===== src/rtl/inst_fetch_pkg.sv =====
// Shared MIPS32 fetch definitions: reset PC default, nop encoding,
// fetch FSM state encoding and a word-alignment helper.
package mips_pkg;

    localparam logic [31:0] RESET_PC_DEFAULT = 32'h0000_0000;
    localparam logic [31:0] NOP_INST         = 32'h0000_0000;

    localparam logic [1:0] ST_BOOT = 2'd0;
    localparam logic [1:0] ST_RUN  = 2'd1;
    localparam logic [1:0] ST_HALT = 2'd2;

    // Redirect targets are always word addresses.
    function automatic logic [31:0] word_align(input logic [31:0] a);
        return a & 32'hFFFF_FFFC;
    endfunction

endpackage


===== src/rtl/inst_fetch_if.sv =====
// Instruction ROM port.
//   imem_addr : fetch word address (driven by the fetch stage)
//   imem_inst : instruction returned combinationally for imem_addr
interface inst_fetch_if;
    logic [31:0] imem_addr;
    logic [31:0] imem_inst;

    modport master (output imem_addr, input imem_inst);
    modport slave  (input imem_addr, output imem_inst);
endinterface


===== src/rtl/inst_fetch_if_id_reg.sv =====
// IF/ID pipeline register.
//   load_i   : capture {valid=1, inst_i, pc_i, pc4_i}
//   bubble_i : capture an all-zero invalid entry (wins over load_i)
//   neither  : hold
// Async active-low clear to the bubble value.
module if_id_reg
    import mips_pkg::*;
(
    input  logic        clk,
    input  logic        rst_n,
    input  logic        load_i,
    input  logic        bubble_i,
    input  logic [31:0] inst_i,
    input  logic [31:0] pc_i,
    input  logic [31:0] pc4_i,
    output logic        valid_o,
    output logic [31:0] inst_o,
    output logic [31:0] pc_o,
    output logic [31:0] pc4_o
);

    logic        valid_q;
    logic [31:0] inst_q;
    logic [31:0] pc_q;
    logic [31:0] pc4_q;

    always_ff @(posedge clk or negedge rst_n) begin
        if (!rst_n) begin
            valid_q <= 1'b0;
            inst_q  <= NOP_INST;
            pc_q    <= 32'h0;
            pc4_q   <= 32'h0;
        end else if (bubble_i) begin
            valid_q <= 1'b0;
            inst_q  <= NOP_INST;
            pc_q    <= 32'h0;
            pc4_q   <= 32'h0;
        end else if (load_i) begin
            valid_q <= 1'b1;
            inst_q  <= inst_i;
            pc_q    <= pc_i;
            pc4_q   <= pc4_i;
        end
    end

    assign valid_o = valid_q;
    assign inst_o  = inst_q;
    assign pc_o    = pc_q;
    assign pc4_o   = pc4_q;

endmodule


===== src/rtl/inst_fetch.sv =====
// MIPS32 instruction-fetch stage: owns the PC, drives the ROM address,
// fills IF/ID, applies stall/flush/branch/jump and halts on jump-to-self.
//   clk, rst_n          : clock, async active-low reset
//   imem                : ROM port (master side)
//   stall, flush        : hazard-unit controls
//   branch_taken/target : EX redirect (highest priority)
//   jump/jump_target    : ID redirect, ignored while stalled
//   ifid_*              : IF/ID register contents
//   halted              : fetch stopped on jump-to-self
//   inst_count          : valid instructions loaded into IF/ID
//
// state | meaning
// BOOT  | one cycle after reset, PC held at RESET_PC, IF/ID invalid
// RUN   | normal fetch with redirect/stall/flush handling
// HALT  | jump-to-self seen; everything frozen until reset
module inst_fetch
    import mips_pkg::*;
#(
    parameter logic [31:0] RESET_PC = RESET_PC_DEFAULT
) (
    input  logic               clk,
    input  logic               rst_n,
    inst_fetch_if.master       imem,
    input  logic               stall,
    input  logic               flush,
    input  logic               branch_taken,
    input  logic [31:0]        branch_target,
    input  logic               jump,
    input  logic [31:0]        jump_target,
    output logic               ifid_valid,
    output logic [31:0]        ifid_inst,
    output logic [31:0]        ifid_pc,
    output logic [31:0]        ifid_pc4,
    output logic               halted,
    output logic [31:0]        inst_count
);

    logic [1:0]  state_q, state_d;
    logic [31:0] pc_q, pc_d;
    logic [31:0] count_q, count_d;
    logic [31:0] pc_plus4;
    logic        load;
    logic        bubble;
    logic        halt_hit;

    assign pc_plus4 = pc_q + 32'd4;

    // Branch and stall are already excluded by the priority chain below.
    assign halt_hit = ifid_valid && (jump_target[31:2] == ifid_pc[31:2]);

    always_comb begin
        state_d = state_q;
        pc_d    = pc_q;
        load    = 1'b0;
        bubble  = 1'b0;
        case (state_q)
            ST_BOOT: begin
                state_d = ST_RUN;
                bubble  = 1'b1;
            end
            ST_RUN: begin
                if (branch_taken) begin
                    pc_d   = word_align(branch_target);
                    bubble = 1'b1;
                end else if (jump && !stall) begin
                    pc_d   = word_align(jump_target);
                    bubble = 1'b1;
                    if (halt_hit) state_d = ST_HALT;
                end else if (stall) begin
                    // hold PC and IF/ID
                end else if (flush) begin
                    pc_d   = pc_plus4;
                    bubble = 1'b1;
                end else begin
                    pc_d = pc_plus4;
                    load = 1'b1;
                end
            end
            ST_HALT: begin
                bubble = 1'b1;
            end
            default: begin
                state_d = ST_BOOT;
                bubble  = 1'b1;
            end
        endcase
    end

    assign count_d = count_q + {31'b0, load};

    always_ff @(posedge clk or negedge rst_n) begin
        if (!rst_n) begin
            state_q <= ST_BOOT;
            pc_q    <= RESET_PC;
            count_q <= 32'h0;
        end else begin
            state_q <= state_d;
            pc_q    <= pc_d;
            count_q <= count_d;
        end
    end

    if_id_reg u_if_id_reg (
        .clk      (clk),
        .rst_n    (rst_n),
        .load_i   (load),
        .bubble_i (bubble),
        .inst_i   (imem.imem_inst),
        .pc_i     (pc_q),
        .pc4_i    (pc_plus4),
        .valid_o  (ifid_valid),
        .inst_o   (ifid_inst),
        .pc_o     (ifid_pc),
        .pc4_o    (ifid_pc4)
    );

    assign imem.imem_addr = pc_q;
    assign halted         = (state_q == ST_HALT);
    assign inst_count     = count_q;

endmodule

===== src/flat_wrapper.sv =====
// flat-port wrapper written by rule: the top's interface ports become plain ports
module inst_fetch_flat import mips_pkg::*;
#(
    parameter logic [31:0] RESET_PC = RESET_PC_DEFAULT
)
  (clk, rst_n, stall, flush, branch_taken, branch_target, jump, jump_target, ifid_valid, ifid_inst, ifid_pc, ifid_pc4, halted, inst_count, imem_imem_addr, imem_imem_inst);
  inst_fetch_if imem_i ();
  input  logic clk;
  input  logic rst_n;
  input  logic stall;
  input  logic flush;
  input  logic branch_taken;
  input  logic [31:0] branch_target;
  input  logic jump;
  input  logic [31:0] jump_target;
  output logic ifid_valid;
  output logic [31:0] ifid_inst;
  output logic [31:0] ifid_pc;
  output logic [31:0] ifid_pc4;
  output logic halted;
  output logic [31:0] inst_count;
  output wire logic [$bits(imem_i.imem_addr)-1:0] imem_imem_addr;
  input wire logic [$bits(imem_i.imem_inst)-1:0] imem_imem_inst;
  assign imem_imem_addr = imem_i.imem_addr;
  assign imem_i.imem_inst = imem_imem_inst;
  inst_fetch #(.RESET_PC(RESET_PC)) u_core (.clk(clk), .rst_n(rst_n), .imem(imem_i), .stall(stall), .flush(flush), .branch_taken(branch_taken), .branch_target(branch_target), .jump(jump), .jump_target(jump_target), .ifid_valid(ifid_valid), .ifid_inst(ifid_inst), .ifid_pc(ifid_pc), .ifid_pc4(ifid_pc4), .halted(halted), .inst_count(inst_count));
endmodule

===== config.mk =====
export PLATFORM = ihp-sg13g2
export DESIGN_NAME = inst_fetch_flat
export DESIGN_NICKNAME = d
export VERILOG_FILES = /design/src/rtl/inst_fetch_pkg.sv /design/src/rtl/inst_fetch_if.sv /design/src/rtl/inst_fetch_if_id_reg.sv /design/src/rtl/inst_fetch.sv /design/src/flat_wrapper.sv
export SDC_FILE = /design/constraint.sdc
export NUM_CORES = 1
export LEC_CHECK = 0
export BUFFER_PORTS_ARGS = -buffer_cell sg13g2_buf_1
export CELL_PAD_IN_SITES_DETAIL_PLACEMENT = 0
export CELL_PAD_IN_SITES_GLOBAL_PLACEMENT = 1
export CORE_UTILIZATION = 40
export DETAILED_ROUTE_END_ITERATION = 8
export GPL_TIMING_DRIVEN = 0
export MAX_ROUTING_LAYER = Metal4
export PLACE_DENSITY_LB_ADDON = 0.15
export SKIP_CTS_REPAIR_TIMING = 1
export SYNTH_ARGS = -nofsm -noshare
export SYNTH_HDL_FRONTEND = slang
export SYNTH_SLANG_ARGS = --single-unit

===== constraint.sdc =====
create_clock -name clk -period 3.8 [get_ports clk]
set_input_delay 0.76 -clock clk [delete_from_list [all_inputs] [get_ports clk]]
set_output_delay 0.76 -clock clk [all_outputs]
set_load 0.05 [all_outputs]

# ---- Word level (Yosys, flattened, before mapping)
# Cells that the tools add are included.
dict set report totals {
  word_cells 49
  in_bits 102
  register_bits 163
  output_inout_bits 162
}
dict set report classes {
  n_reduce_logical 7
  n_mux 25
  eq_ne 7
  add_sub_neg 2
  bitwise_logic 1
}
# op n
set op_table {}
lappend op_table {{$mux W32} 9}
lappend op_table {{$add A32 B1 Y32} 1}
lappend op_table {{$add A32 B3 Y32 const B} 1}
lappend op_table {{$eq A30 B30 Y1} 1}
lappend op_table {{$mux W1} 12}
lappend op_table {{$mux W2} 3}
lappend op_table {{$pmux W2 S3} 1}
lappend op_table {{$ne A2 B1 Y1 const B} 2}
lappend op_table {{$reduce_and A4 Y1} 1}
lappend op_table {{$ne A3 B1 Y1 const B} 1}
lappend op_table {{$eq A2 B1 Y1 const B} 1}
lappend op_table {{$eq A2 B2 Y1 const B} 1}
lappend op_table {{$logic_and A1 B1 Y1} 2}
lappend op_table {{$logic_not A2 Y1} 1}
lappend op_table {{$ne A2 B2 Y1 const B} 1}
lappend op_table {{$reduce_and A2 Y1} 1}
lappend op_table {{$reduce_bool A2 Y1} 1}
lappend op_table {{$logic_not A1 Y1} 1}
lappend op_table {{$not A1 Y1} 1}

# ---- Longest topological paths before layout
# Gate-level depths: netlist of run 1.
dict set report depth {
  depth_word 7
  depth_mapped 9
  depth_no_buf 5
}

# ---- Cells and area by module
# A second synthesis of run 1 with hierarchy kept.
dict set report unflattened {
  cells_unflattened 960
  area_unflattened_um2 16535.8
}
# module cells_each n_inst area_each_um2 seq_area_each_um2
set by_module_without_submodules {}
lappend by_module_without_submodules {if_id_reg 419 1 8407.9 4751.9}
lappend by_module_without_submodules {inst_fetch 541 1 8127.9 3135.3}

# ---- Least setup slack after synthesis of run 1
# OpenSTA, ideal clock, no wires.
dict set report synth_timing {
  kind {input port to flip-flop}
  from {input branch_taken}
  to {register u_core.count_q[30] (netlist: u_core.inst_count[30])}
  setup_time_ns 0.129
  cell_stages 7
  path_buffers 2
  arrival_time_ns 1.841
  required_time_ns 3.671
  path_slack_ns 1.830
  cell_sequence {buf_4 -> or4_1 -> nor4_2 -> nand3_1 -> buf_4 -> nor4_2 -> xor2_1}
}
dict set report synth_between {
  elab_chain_len 3
}
# item line
set synth_rtl {}
lappend synth_rtl {{from (decl)} flat_wrapper.sv:12} ;# input logic branch_taken;
lappend synth_rtl {{$mux W1} inst_fetch.sv:62} ;# if (branch_taken) begin
lappend synth_rtl {{$mux W1} inst_fetch.sv:56} ;# case (state_q)
lappend synth_rtl {{$add A32 B1 Y32} inst_fetch.sv:89} ;# assign count_d = count_q + {31'b0, load};
lappend synth_rtl {{net u_core.count_d[30]} inst_fetch.sv:40} ;# logic [31:0] count_q, count_d;
lappend synth_rtl {{to (signal assigned)} inst_fetch.sv:99} ;# count_q <= count_d;
lappend synth_rtl {{to (decl)} inst_fetch.sv:40}
# The timed path passes the listed nets, and every way through them passes these cells.
# A chain may end at the register's enable or synchronous reset.

# ---- Worst setup path in the final report of run 1
# Same ends and word-level chain as after synthesis.

==> results.cfg, run 1 <==
[finish]
fin_cells = 1267
antennaDiodeCount = 0
areaGrowthSynthToFinish_pct = 27.14
fill_cells = 2161
layout-drive-gt1-share_pct = 4.736
nets = 1368

[logic_synthesis]
synth.distinct_cells = 30
yosys.area.top_type = dfrbpq_1
yosysTopAreaCellShare_pct = 52.65
synth_seq_area_share_pct = 52.65
synthesis.area_mm2 = 0.01461
ys_ff_latch = 157
synthFlopType = dfrbpq_1
synth-warning-count = 1
yosys-top-cells-area = dfrbpq_1 (53%), a22oi_1 (6.5%), xnor2_1 (5.3%), buf_1 (3.9%), xor2_1 (3.5%)
yosys-top-cells-count = dfrbpq_1 (157), a22oi_1 (87), inv_1 (87), buf_1 (78), nand2_1 (56)
synth_most_common_cell = dfrbpq_1
avgSynthCellArea_um2 = 16.64
synth_cells = 878

[timing]
drv_fanout = 1
period_share_pct = 55.49
rsz0062_at_grt = no
skew_ps = 8.355
tightestPinTransition_ps = 420.1
setup_viol = 0
finalHoldViolCount = 0
drv_slew = 0
timing.hold.ws_ps = 271.3
fin_crit_ps = 2109
slew_headroom_pct = 83.25
max_freq_mhz = 474.2
tns_ps = 0

[power_and_ir_drop]
power.total_mw = 4.736
p_leak_nw = 1168
power_density_mw_per_mm2 = 254.9
ir_worst_vdd_mv = 4.886

[worst_hold_path]
holdPathStages = 1
holdCritPathClass = flip-flop to flip-flop

[route]
first_pass_iters = 4
wl_metal3_um = 20460
wl_um = 43610
viasPerCell = 6.032
dr_wl_metal4_um = 1529
antenna_left = 0
drc = 0
vias = 7642
metal2Wirelength_um = 21610
drtIter0Drc = 398
detail_route.wl_per_cell_um = 34.42

[global_route]
grt_use_metal4_pct = 0.5232
grt_use_total_pct = 15.70
overflow = 0
use_metal2_pct = 26.96
use_metal3_pct = 18.76
grt_max_degree = 17
grt_pass1_vias = 8296
grt_pass1_wl_um = 63910
antenna_found_initial = 0
busiest_layer = Metal2

[die]
fp.dieH_um = 226.1
initial_core_util_pct = 40.57
core_mm2 = 0.03602
std_cell_rows = 50
nWellTaps = 0
io_pins = 264
dieArea_mm2 = 0.05113
die_x_um = 226.1

[status]
violations = fanout limit
run_status = complete, but fails checks

[setup_path]
crit_path_top_delay_cell = nor4_2
worstSetupPathType = primary input to flip-flop
start_kind = primary input
r2r_setup_slack_ps = 1860
cpPeakStageDelay_ps = 370
cp-end-kind = flip-flop
reg2reg_depth = 11
path_cells = buf_4 > buf_1 > or4_1 > nor4_2 > nand3_1 > buf_4 > buf_1 > nor4_2 > xor2_1
worst_ep_arrival_time_ps = 2350
worstPathMaxFanout = 8
cp.required_ps = 4050

[clock_tree]
root_buffer = buf_8
htree_levels = 5
clock_sinks = 157
clock_path_buffers = 3
clk_latency_ps = 380
path_clk_slew_ps = 20
numCtsBuffers = 49
cts_tree = built

[placement]
numPlacedInstances = 1215
globalplace.congestion = 0.7025
io_buffers = 252
post-dp-hpwl_um = 35540

[flow_run]
max_cap_violations = 0
worst max-delay path: cells and delay by family:
| kind | cells | cell delay [ps] |
|---|---|---|
| buffers and inverters | 4 | 490 |
| and+or+nand+nor | 4 | 980 |
| xor gates and xnor gates | 1 | 120 |
routing by layer:
| metal | vias up | part of all wire (%) |
|---|---|---|
| Metal2 | 3563 | 50 |
| Metal1 | 3914 | - |
| Metal3 | 165 | 47 |
| Metal4 | 0 | 3.5 |
| Metal5 | - | 0 |
cells in the final DEF (no fill, tap or decap), drive strengths merged, types with 12 or more instances in the layout:
| cell type | netlist | layout |
|---|---|---|
| a22oi | 87 | 87 |
| xor2 | 35 | 35 |
| nand2b | 12 | 12 |
| dfrbpq | 157 | 157 |
| inv | 87 | 90 |
| nand2 | 56 | 56 |
| nor2b | 24 | 24 |
| xnor2 | 53 | 53 |
| a21o | 14 | 14 |
| or3 | 12 | 12 |
| nor3 | 18 | 18 |
| a21oi | 35 | 35 |
| buf | 83 | 464 |
| nor4 | 16 | 16 |
| nand3 | 44 | 44 |
| nor2 | 35 | 35 |
| o21ai | 45 | 45 |
| nand4 | 32 | 32 |
path summary, 6_finish.rpt:
path,startpoint,end
min in group asynchronous,rst_n,u_core.u_if_id_reg.valid_o
max,branch_taken,u_core.inst_count[30]
max in group asynchronous,rst_n,u_core.imem.imem_addr[12]
max reg2reg,u_core.imem.imem_addr[4],u_core.imem.imem_addr[25]
min reg2reg,u_core.inst_count[31],u_core.inst_count[31]
min,u_core.inst_count[31],u_core.inst_count[31]
sequential cells by signal, summed over array words and instances, names as in the netlist:
signal / cells
u_core.u_if_id_reg.pc4_o: 30
u_core.inst_count: 32
u_core.u_if_id_reg.valid_o: 1
u_core.imem.imem_addr: 30
u_core.u_if_id_reg.inst_o: 32
u_core.state_q: 2
u_core.u_if_id_reg.pc_o: 30
power by group:
group          switching (mW)  internal [mW]  total [mW]
logic                   0.389          0.143       0.533
clock network           0.575           1.25        1.83
registers              0.0434           2.33        2.38
total                    1.01           3.73        4.74
kinds of logic (layout without fill, tap and decap cells):
| kind of cell | count (synthesis) | after routing | synth area share, % |
|---|---|---|---|
| other | 1 | 6 | 0.04968 |
| XOR/XNOR | 88 | 88 | 8.744 |
| buffers and inverters | 170 | 554 | 7.502 |
| AO/OA/AOI/OAI | 188 | 188 | 13.34 |
| multiplexers | 3 | 3 | 0.3726 |
| AND/OR/NAND/NOR | 271 | 271 | 17.34 |
| flip-flops | 157 | 157 | 52.65 |
cell type report:
cell class	instances	area [um^2]	area share, %
buffer	83	622.3	3.350
clock buffer	49	1504	8.097
timing repair buffer	332	2410	12.97
tie	6	43.55	0.2344
inverter	87	473.6	2.549
multi-input combinational	550	5817	31.31
sequential	157	7691	41.40
clock inverter	3	16.33	0.08790
stage by stage:
step / util [%] / setup WS [ps] / area, um^2
3_3_place_gp: 45.75 / -1162 / 16480
2_1_floorplan: - / 1830 / 14650
5_1_grt: 51.58 / 1554 / 18580
4_1_cts: 51.58 / 1703 / 18580
3_5_place_dp: 47.36 / 1296 / 17060
6_report: 51.58 / 1691 / 18580
No activity file was read; power rests on OpenSTA's default activity.
==> inputs of run 2 (changes only) <==
clock period = 2 ns   (was 3.8 ns; I/O delays follow)
==> run 2 against run 1 <==
Compared with the run above: the flow still finishes with violations (fanout limit); hold slack worse by 55 ps; largest power group unchanged; sequential share of layout area hardly changed; cell area hardly changed; first-iteration DRC count is 1.5% higher; power is 90% higher; flip-flop and latch count stayed put; clock power is 90% higher; clock-buffer cell count stayed put; global-route usage stayed put; critical path type is now flip-flop to flip-flop.
==> results.cfg, run 2 (same netlist as run 1, synthesis figures left out) <==
[power_and_ir_drop]
clockPowerShare_pct = 38.5
pwr-share-seq_pct = 50.2
combPwrFrac_pct = 11.2
p_sw_share_pct = 21.26
p_leak_nw = 1168
p_int_mw = 7.082
power.total_mw = 8.996
power_density_mw_per_mm2 = 484.2
ir_worst_vdd_mv = 9.282
switchingPower_mw = 1.913

[timing]
postLayoutSetupSlackWorst_ps = 118.4
fin_crit_ps = 1882
rsz0062_at_grt = no
drv_slew = 0
max_freq_mhz = 531.5
timing.hold.ws_ps = 216.5
setup_viol = 0
skew_ps = 8.171
period_share_pct = 94.08
finalHoldViolCount = 0
drv_fanout = 1
slew_headroom_pct = 83.32
tightestPinTransition_ps = 418.3

[global_route]
antenna_found_initial = 0
grt_use_total_pct = 15.70
grt_max_degree = 17
grt_pass1_wl_um = 63910
grt_pass1_vias = 8296
overflow = 0

[clock_tree]
clock_path_buffers = 3
clock_sinks = 157
root_buffer = buf_8
path_clk_slew_ps = 30
htree_levels = 5
numCtsBuffers = 49
cts_tree = built
clk_latency_ps = 380

[finish]
antennaDiodeCount = 0
fill_cells = 2161
final_common_cell = buf_1
multi_input_area_mm2 = 0.005817
layout-drive-gt1-share_pct = 4.815
nets = 1368
mostFrequentLayoutCells = buf_1 (409), dfrbpq_1 (157), inv_1 (90), a22oi_1 (87), nand2_1 (56)
regArea_mm2 = 0.007691
areaGrowthSynthToFinish_pct = 27.16

[flow_run]
max_cap_violations = 0

[placement]
place_ws_ps = -144.2
post-dp-hpwl_um = 35540
io_buffers = 252
globalplace.congestion = 0.7025

[setup_path]
worstSetupPathType = flip-flop to flip-flop
cp.required_ps = 2260
worst_ep_arrival_time_ps = 2140
path_cells = buf_1 > nand4_1 > buf_1 > nor2_1 > buf_2 > buf_1 > buf_1 > buf_2 > nand4_1 > a21oi_1 > a21o_1
start_kind = flip-flop
cp-end-kind = flip-flop
worstPathMaxFanout = 8
path_common_cell = buf_1
cpPeakStageDelay_ps = 190
crit_path_top_delay_cell = dfrbpq_1

[route]
viasPerCell = 6.035
drc = 0
antenna_left = 0
wl_um = 43620
first_pass_iters = 4
detail_route.wl_per_cell_um = 34.43
vias = 7646
drtIter0Drc = 404

[die]
fp.dieH_um = 226.1
io_pins = 264
dieArea_mm2 = 0.05113
initial_core_util_pct = 40.57
die_x_um = 226.1
nWellTaps = 0
core_mm2 = 0.03602
std_cell_rows = 50

[status]
violations = fanout limit
run_status = complete, but fails checks

[worst_hold_path]
holdCritPathClass = primary input to flip-flop
run 2: changes by cell type in the layout (fill, tap and decap cells not counted):
cell and change:
buf_2 +1, buf_1 -1
run 2: path summary, 6_finish.rpt:
kind                                           from                             to  slack, ps  depth (start not counted)
max                        u_core.imem.imem_addr[4]      u_core.imem.imem_addr[25]        120                         11
min                              imem_imem_inst[24]  u_core.u_if_id_reg.inst_o[24]        220                          3
max reg2reg                u_core.imem.imem_addr[4]      u_core.imem.imem_addr[25]        120                         11
min reg2reg                   u_core.inst_count[31]          u_core.inst_count[31]        270                          1
max in group asynchronous                     rst_n      u_core.imem.imem_addr[12]        690                          5
min in group asynchronous                     rst_n     u_core.u_if_id_reg.valid_o        660                          3
run 2: worst max-delay path: cells and delay by family, from the launching register on:
family	cells	cell delay, ps
buffers and inverters	6	970
and+or+nand+nor	3	390
AOI/OAI and AO/OA	2	220
DFF	1	190
run 2: power groups by stage:
stage | clock network (mW) | registers [mW] | logic (mW)
after floorplan | 0 | 4.81 | 0.353
after global placement | 0 | 4.60 | 0.975
after detailed placement | 0 | 4.55 | 1.01
after CTS | 3.50 | 4.52 | 1.02
after global routing | 3.65 | 4.53 | 1.09
final | 3.47 | 4.52 | 1.01
run 2: through the flow:
stage	area, um^2	cells	utilization [%]	setup TNS [ps]
floorplan	14650	883	-	0
global placement	16480	1135	45.75	-397780
detailed placement	17060	1215	47.36	-1065
CTS	18580	1267	51.58	0
global route	18580	1267	51.59	0
finish	18580	1267	51.59	0
run 2: per-layer routing:
metal / vias to the layer above / GRT usage [%] / wire, um
Metal4: 0 / 0.5232 / 1588
Metal1: 3914 / - / -
Metal2: 3561 / 26.96 / 21580
Metal5: - / - / 0
Metal3: 171 / 18.76 / 20450
run 2: cell type report:
| class | count | area share [%] |
|---|---|---|
| flip-flops and latches | 157 | 41.40 |
| multi-input cells | 550 | 31.31 |
| repair buffers | 332 | 12.98 |
| clock buffers | 49 | 8.096 |
| plain buffers | 83 | 3.350 |
| inverters | 87 | 2.549 |
| tie cells | 6 | 0.2344 |
| clock inverters | 3 | 0.08789 |
==> inputs of run 3 (changes only) <==
CORE_UTILIZATION = 41   (was 40)
PLACE_DENSITY_LB_ADDON = 0.1   (was 0.15)
TNS_END_PERCENT = 50   (was unset)
==> run 3 against run 2 <==
Compared with the run above: the flow still finishes with violations (fanout limit); first-iteration DRC count grew 31%; routed wire length increased by 2.4%; fmax grew 1.9%; combinational power is essentially flat; hold slack worse by 3.2 ps; clock-buffer cell count stayed put; global-route usage increased by 0.44 points; sequential power barely moved; clock power about the same; clock skew up 9.8 ps; critical path type unchanged; largest cell class unchanged.
==> results.cfg, run 3 (same netlist as run 1, synthesis figures left out) <==
[route]
vias = 7692
antenna_left = 0
first_pass_iters = 4
top_layer = Metal4
wl_metal3_um = 22450
dr_wl_metal4_um = 1174
wl_um = 44650
detail_route.wl_per_cell_um = 35.24
viasPerCell = 6.071
drc = 0
drtIter0Drc = 528
metal2Wirelength_um = 21020

[worst_hold_path]
holdCritPathClass = primary input to flip-flop
holdPathEnd = u_core.u_if_id_reg.inst_o[15]
hp-start = imem_imem_inst[15]
holdPathStages = 3

[timing]
rsz0062_at_grt = no
skew_ps = 17.99
tns_ps = 0
drv_fanout = 1
fin_crit_ps = 1847
period_share_pct = 92.33
max_freq_mhz = 541.5
slew_headroom_pct = 83.95
drv_slew = 0
tightestPinTransition_ps = 402.3
finalHoldViolCount = 0
setup_viol = 0

[clock_tree]
numCtsBuffers = 49
clock_path_buffers = 3
cts_tree = built
clock_sinks = 157
clk_latency_ps = 380
htree_levels = 5
path_clk_slew_ps = 30
root_buffer = buf_8

[global_route]
grt_pass1_wl_um = 64620
grt_max_degree = 17
antenna_found_initial = 0
grt_use_total_pct = 16.14
grt_pass1_vias = 8155
overflow = 0

[finish]
regArea_mm2 = 0.007691
post-route-util_pct = 53.31
antennaDiodeCount = 0
nets = 1368
multi_input_area_mm2 = 0.005817
areaGrowthSynthToFinish_pct = 27.14
stdcell_area_mm2 = 0.01858
layout-drive-gt1-share_pct = 4.736
mostFrequentLayoutCells = buf_1 (410), dfrbpq_1 (157), inv_1 (90), a22oi_1 (87), nand2_1 (56)
fill_cells = 2029
fin_cells = 1267
final_common_cell = buf_1

[setup_path]
crit_path_top_delay_cell = nand3_1
r2r_setup_slack_ps = 150
cp-end-kind = flip-flop
path_cells = buf_1 > nand3_1 > nor2_1 > buf_2 > buf_1 > nand4_1 > a21o_1 > a22oi_1
reg2reg_depth = 8
worstSetupPathType = flip-flop to flip-flop
cpPeakStageDelay_ps = 320
worstPathMaxFanout = 8
cp.required_ps = 2250
timing.rr.start = u_core.imem.imem_addr[11]
reg2reg_to = u_core.imem.imem_addr[20]
path_common_cell = buf_1
start_kind = flip-flop
worst_ep_arrival_time_ps = 2090

[power_and_ir_drop]
ir_worst_vdd_mv = 8.823
switchingPower_mw = 1.924
p_int_mw = 7.083
p_leak_nw = 1107
power_density_mw_per_mm2 = 484.9
clockPowerShare_pct = 38.5
combPwrFrac_pct = 11.3
pwr-share-seq_pct = 50.2
p_sw_share_pct = 21.36
power.total_mw = 9.008

[die]
dieArea_mm2 = 0.05008
initial_core_util_pct = 41.93
nWellTaps = 0
die_x_um = 223.8
fp.dieH_um = 223.8
core_mm2 = 0.03485
io_pins = 264
std_cell_rows = 49

[status]
violations = fanout limit
run_status = complete, but fails checks

[placement]
postPlaceCellArea_mm2 = 0.01706
post-dp-hpwl_um = 36300
numPlacedInstances = 1215
io_buffers = 252
globalplace.congestion = 0.7428

[flow_run]
max_cap_violations = 0
run 3: cell types whose count changed in the layout (fill, tap and decap cells not counted):
cell / change
buf_1: +1
buf_2: -1
run 3: stage by stage:
step	worst slack, ps	hold WS, ps
6_report	153.4	213.3
3_5_place_dp	-160.0	271.1
5_1_grt	86.48	182.4
2_1_floorplan	389.6	251.7
4_1_cts	195.5	187.4
3_3_place_gp	-2562	264.1
run 3: power by group through the flow:
| stage | clock network, mW | registers (mW) | logic, mW |
|---|---|---|---|
| after CTS | 3.49 | 4.52 | 1.02 |
| after floorplan | 0 | 4.81 | 0.353 |
| after detailed placement | 0 | 4.55 | 1.01 |
| after global placement | 0 | 4.60 | 0.970 |
| after global routing | 3.64 | 4.53 | 1.09 |
| final | 3.47 | 4.52 | 1.02 |
run 3: layout make-up:
| type | count | area share [%] |
|---|---|---|
| tie cells | 6 | 0.2344 |
| clock buffers | 49 | 8.097 |
| flip-flops and latches | 157 | 41.40 |
| multi-input cells | 550 | 31.31 |
| plain buffers | 83 | 3.350 |
| inverters | 87 | 2.549 |
| repair buffers | 332 | 12.97 |
| clock inverters | 3 | 0.08790 |
run 3: worst max-delay path by stage:
stage,from,endpoint,slack [ps],cells after the start
finish,u_core.imem.imem_addr[11],u_core.imem.imem_addr[20],150,8
detailed placement,branch_taken,u_core.inst_count[30],-160,9
CTS,u_core.imem.imem_addr[11],u_core.u_if_id_reg.pc4_o[20],200,8
global placement,rst_n,u_core.u_if_id_reg.pc_o[18],-2560,1
floorplan,branch_taken,u_core.inst_count[30],390,7
global route,u_core.imem.imem_addr[11],u_core.u_if_id_reg.pc4_o[20],90,8
run 3: routing by layer:
metal	vias to the layer above	GRT usage (%)
Metal2	3655	26.17
Metal3	130	20.69
Metal5	-	-
Metal4	0	0.2516
Metal1	3907	-
run 3: critical path, delay by kind of cell, from the launching register on:
family | cells | cell delay [ps]
buffers and inverters | 3 | 540
AND/OR/NAND/NOR | 3 | 790
flip-flops | 1 | 170
AO/OA/AOI/OAI | 2 | 230
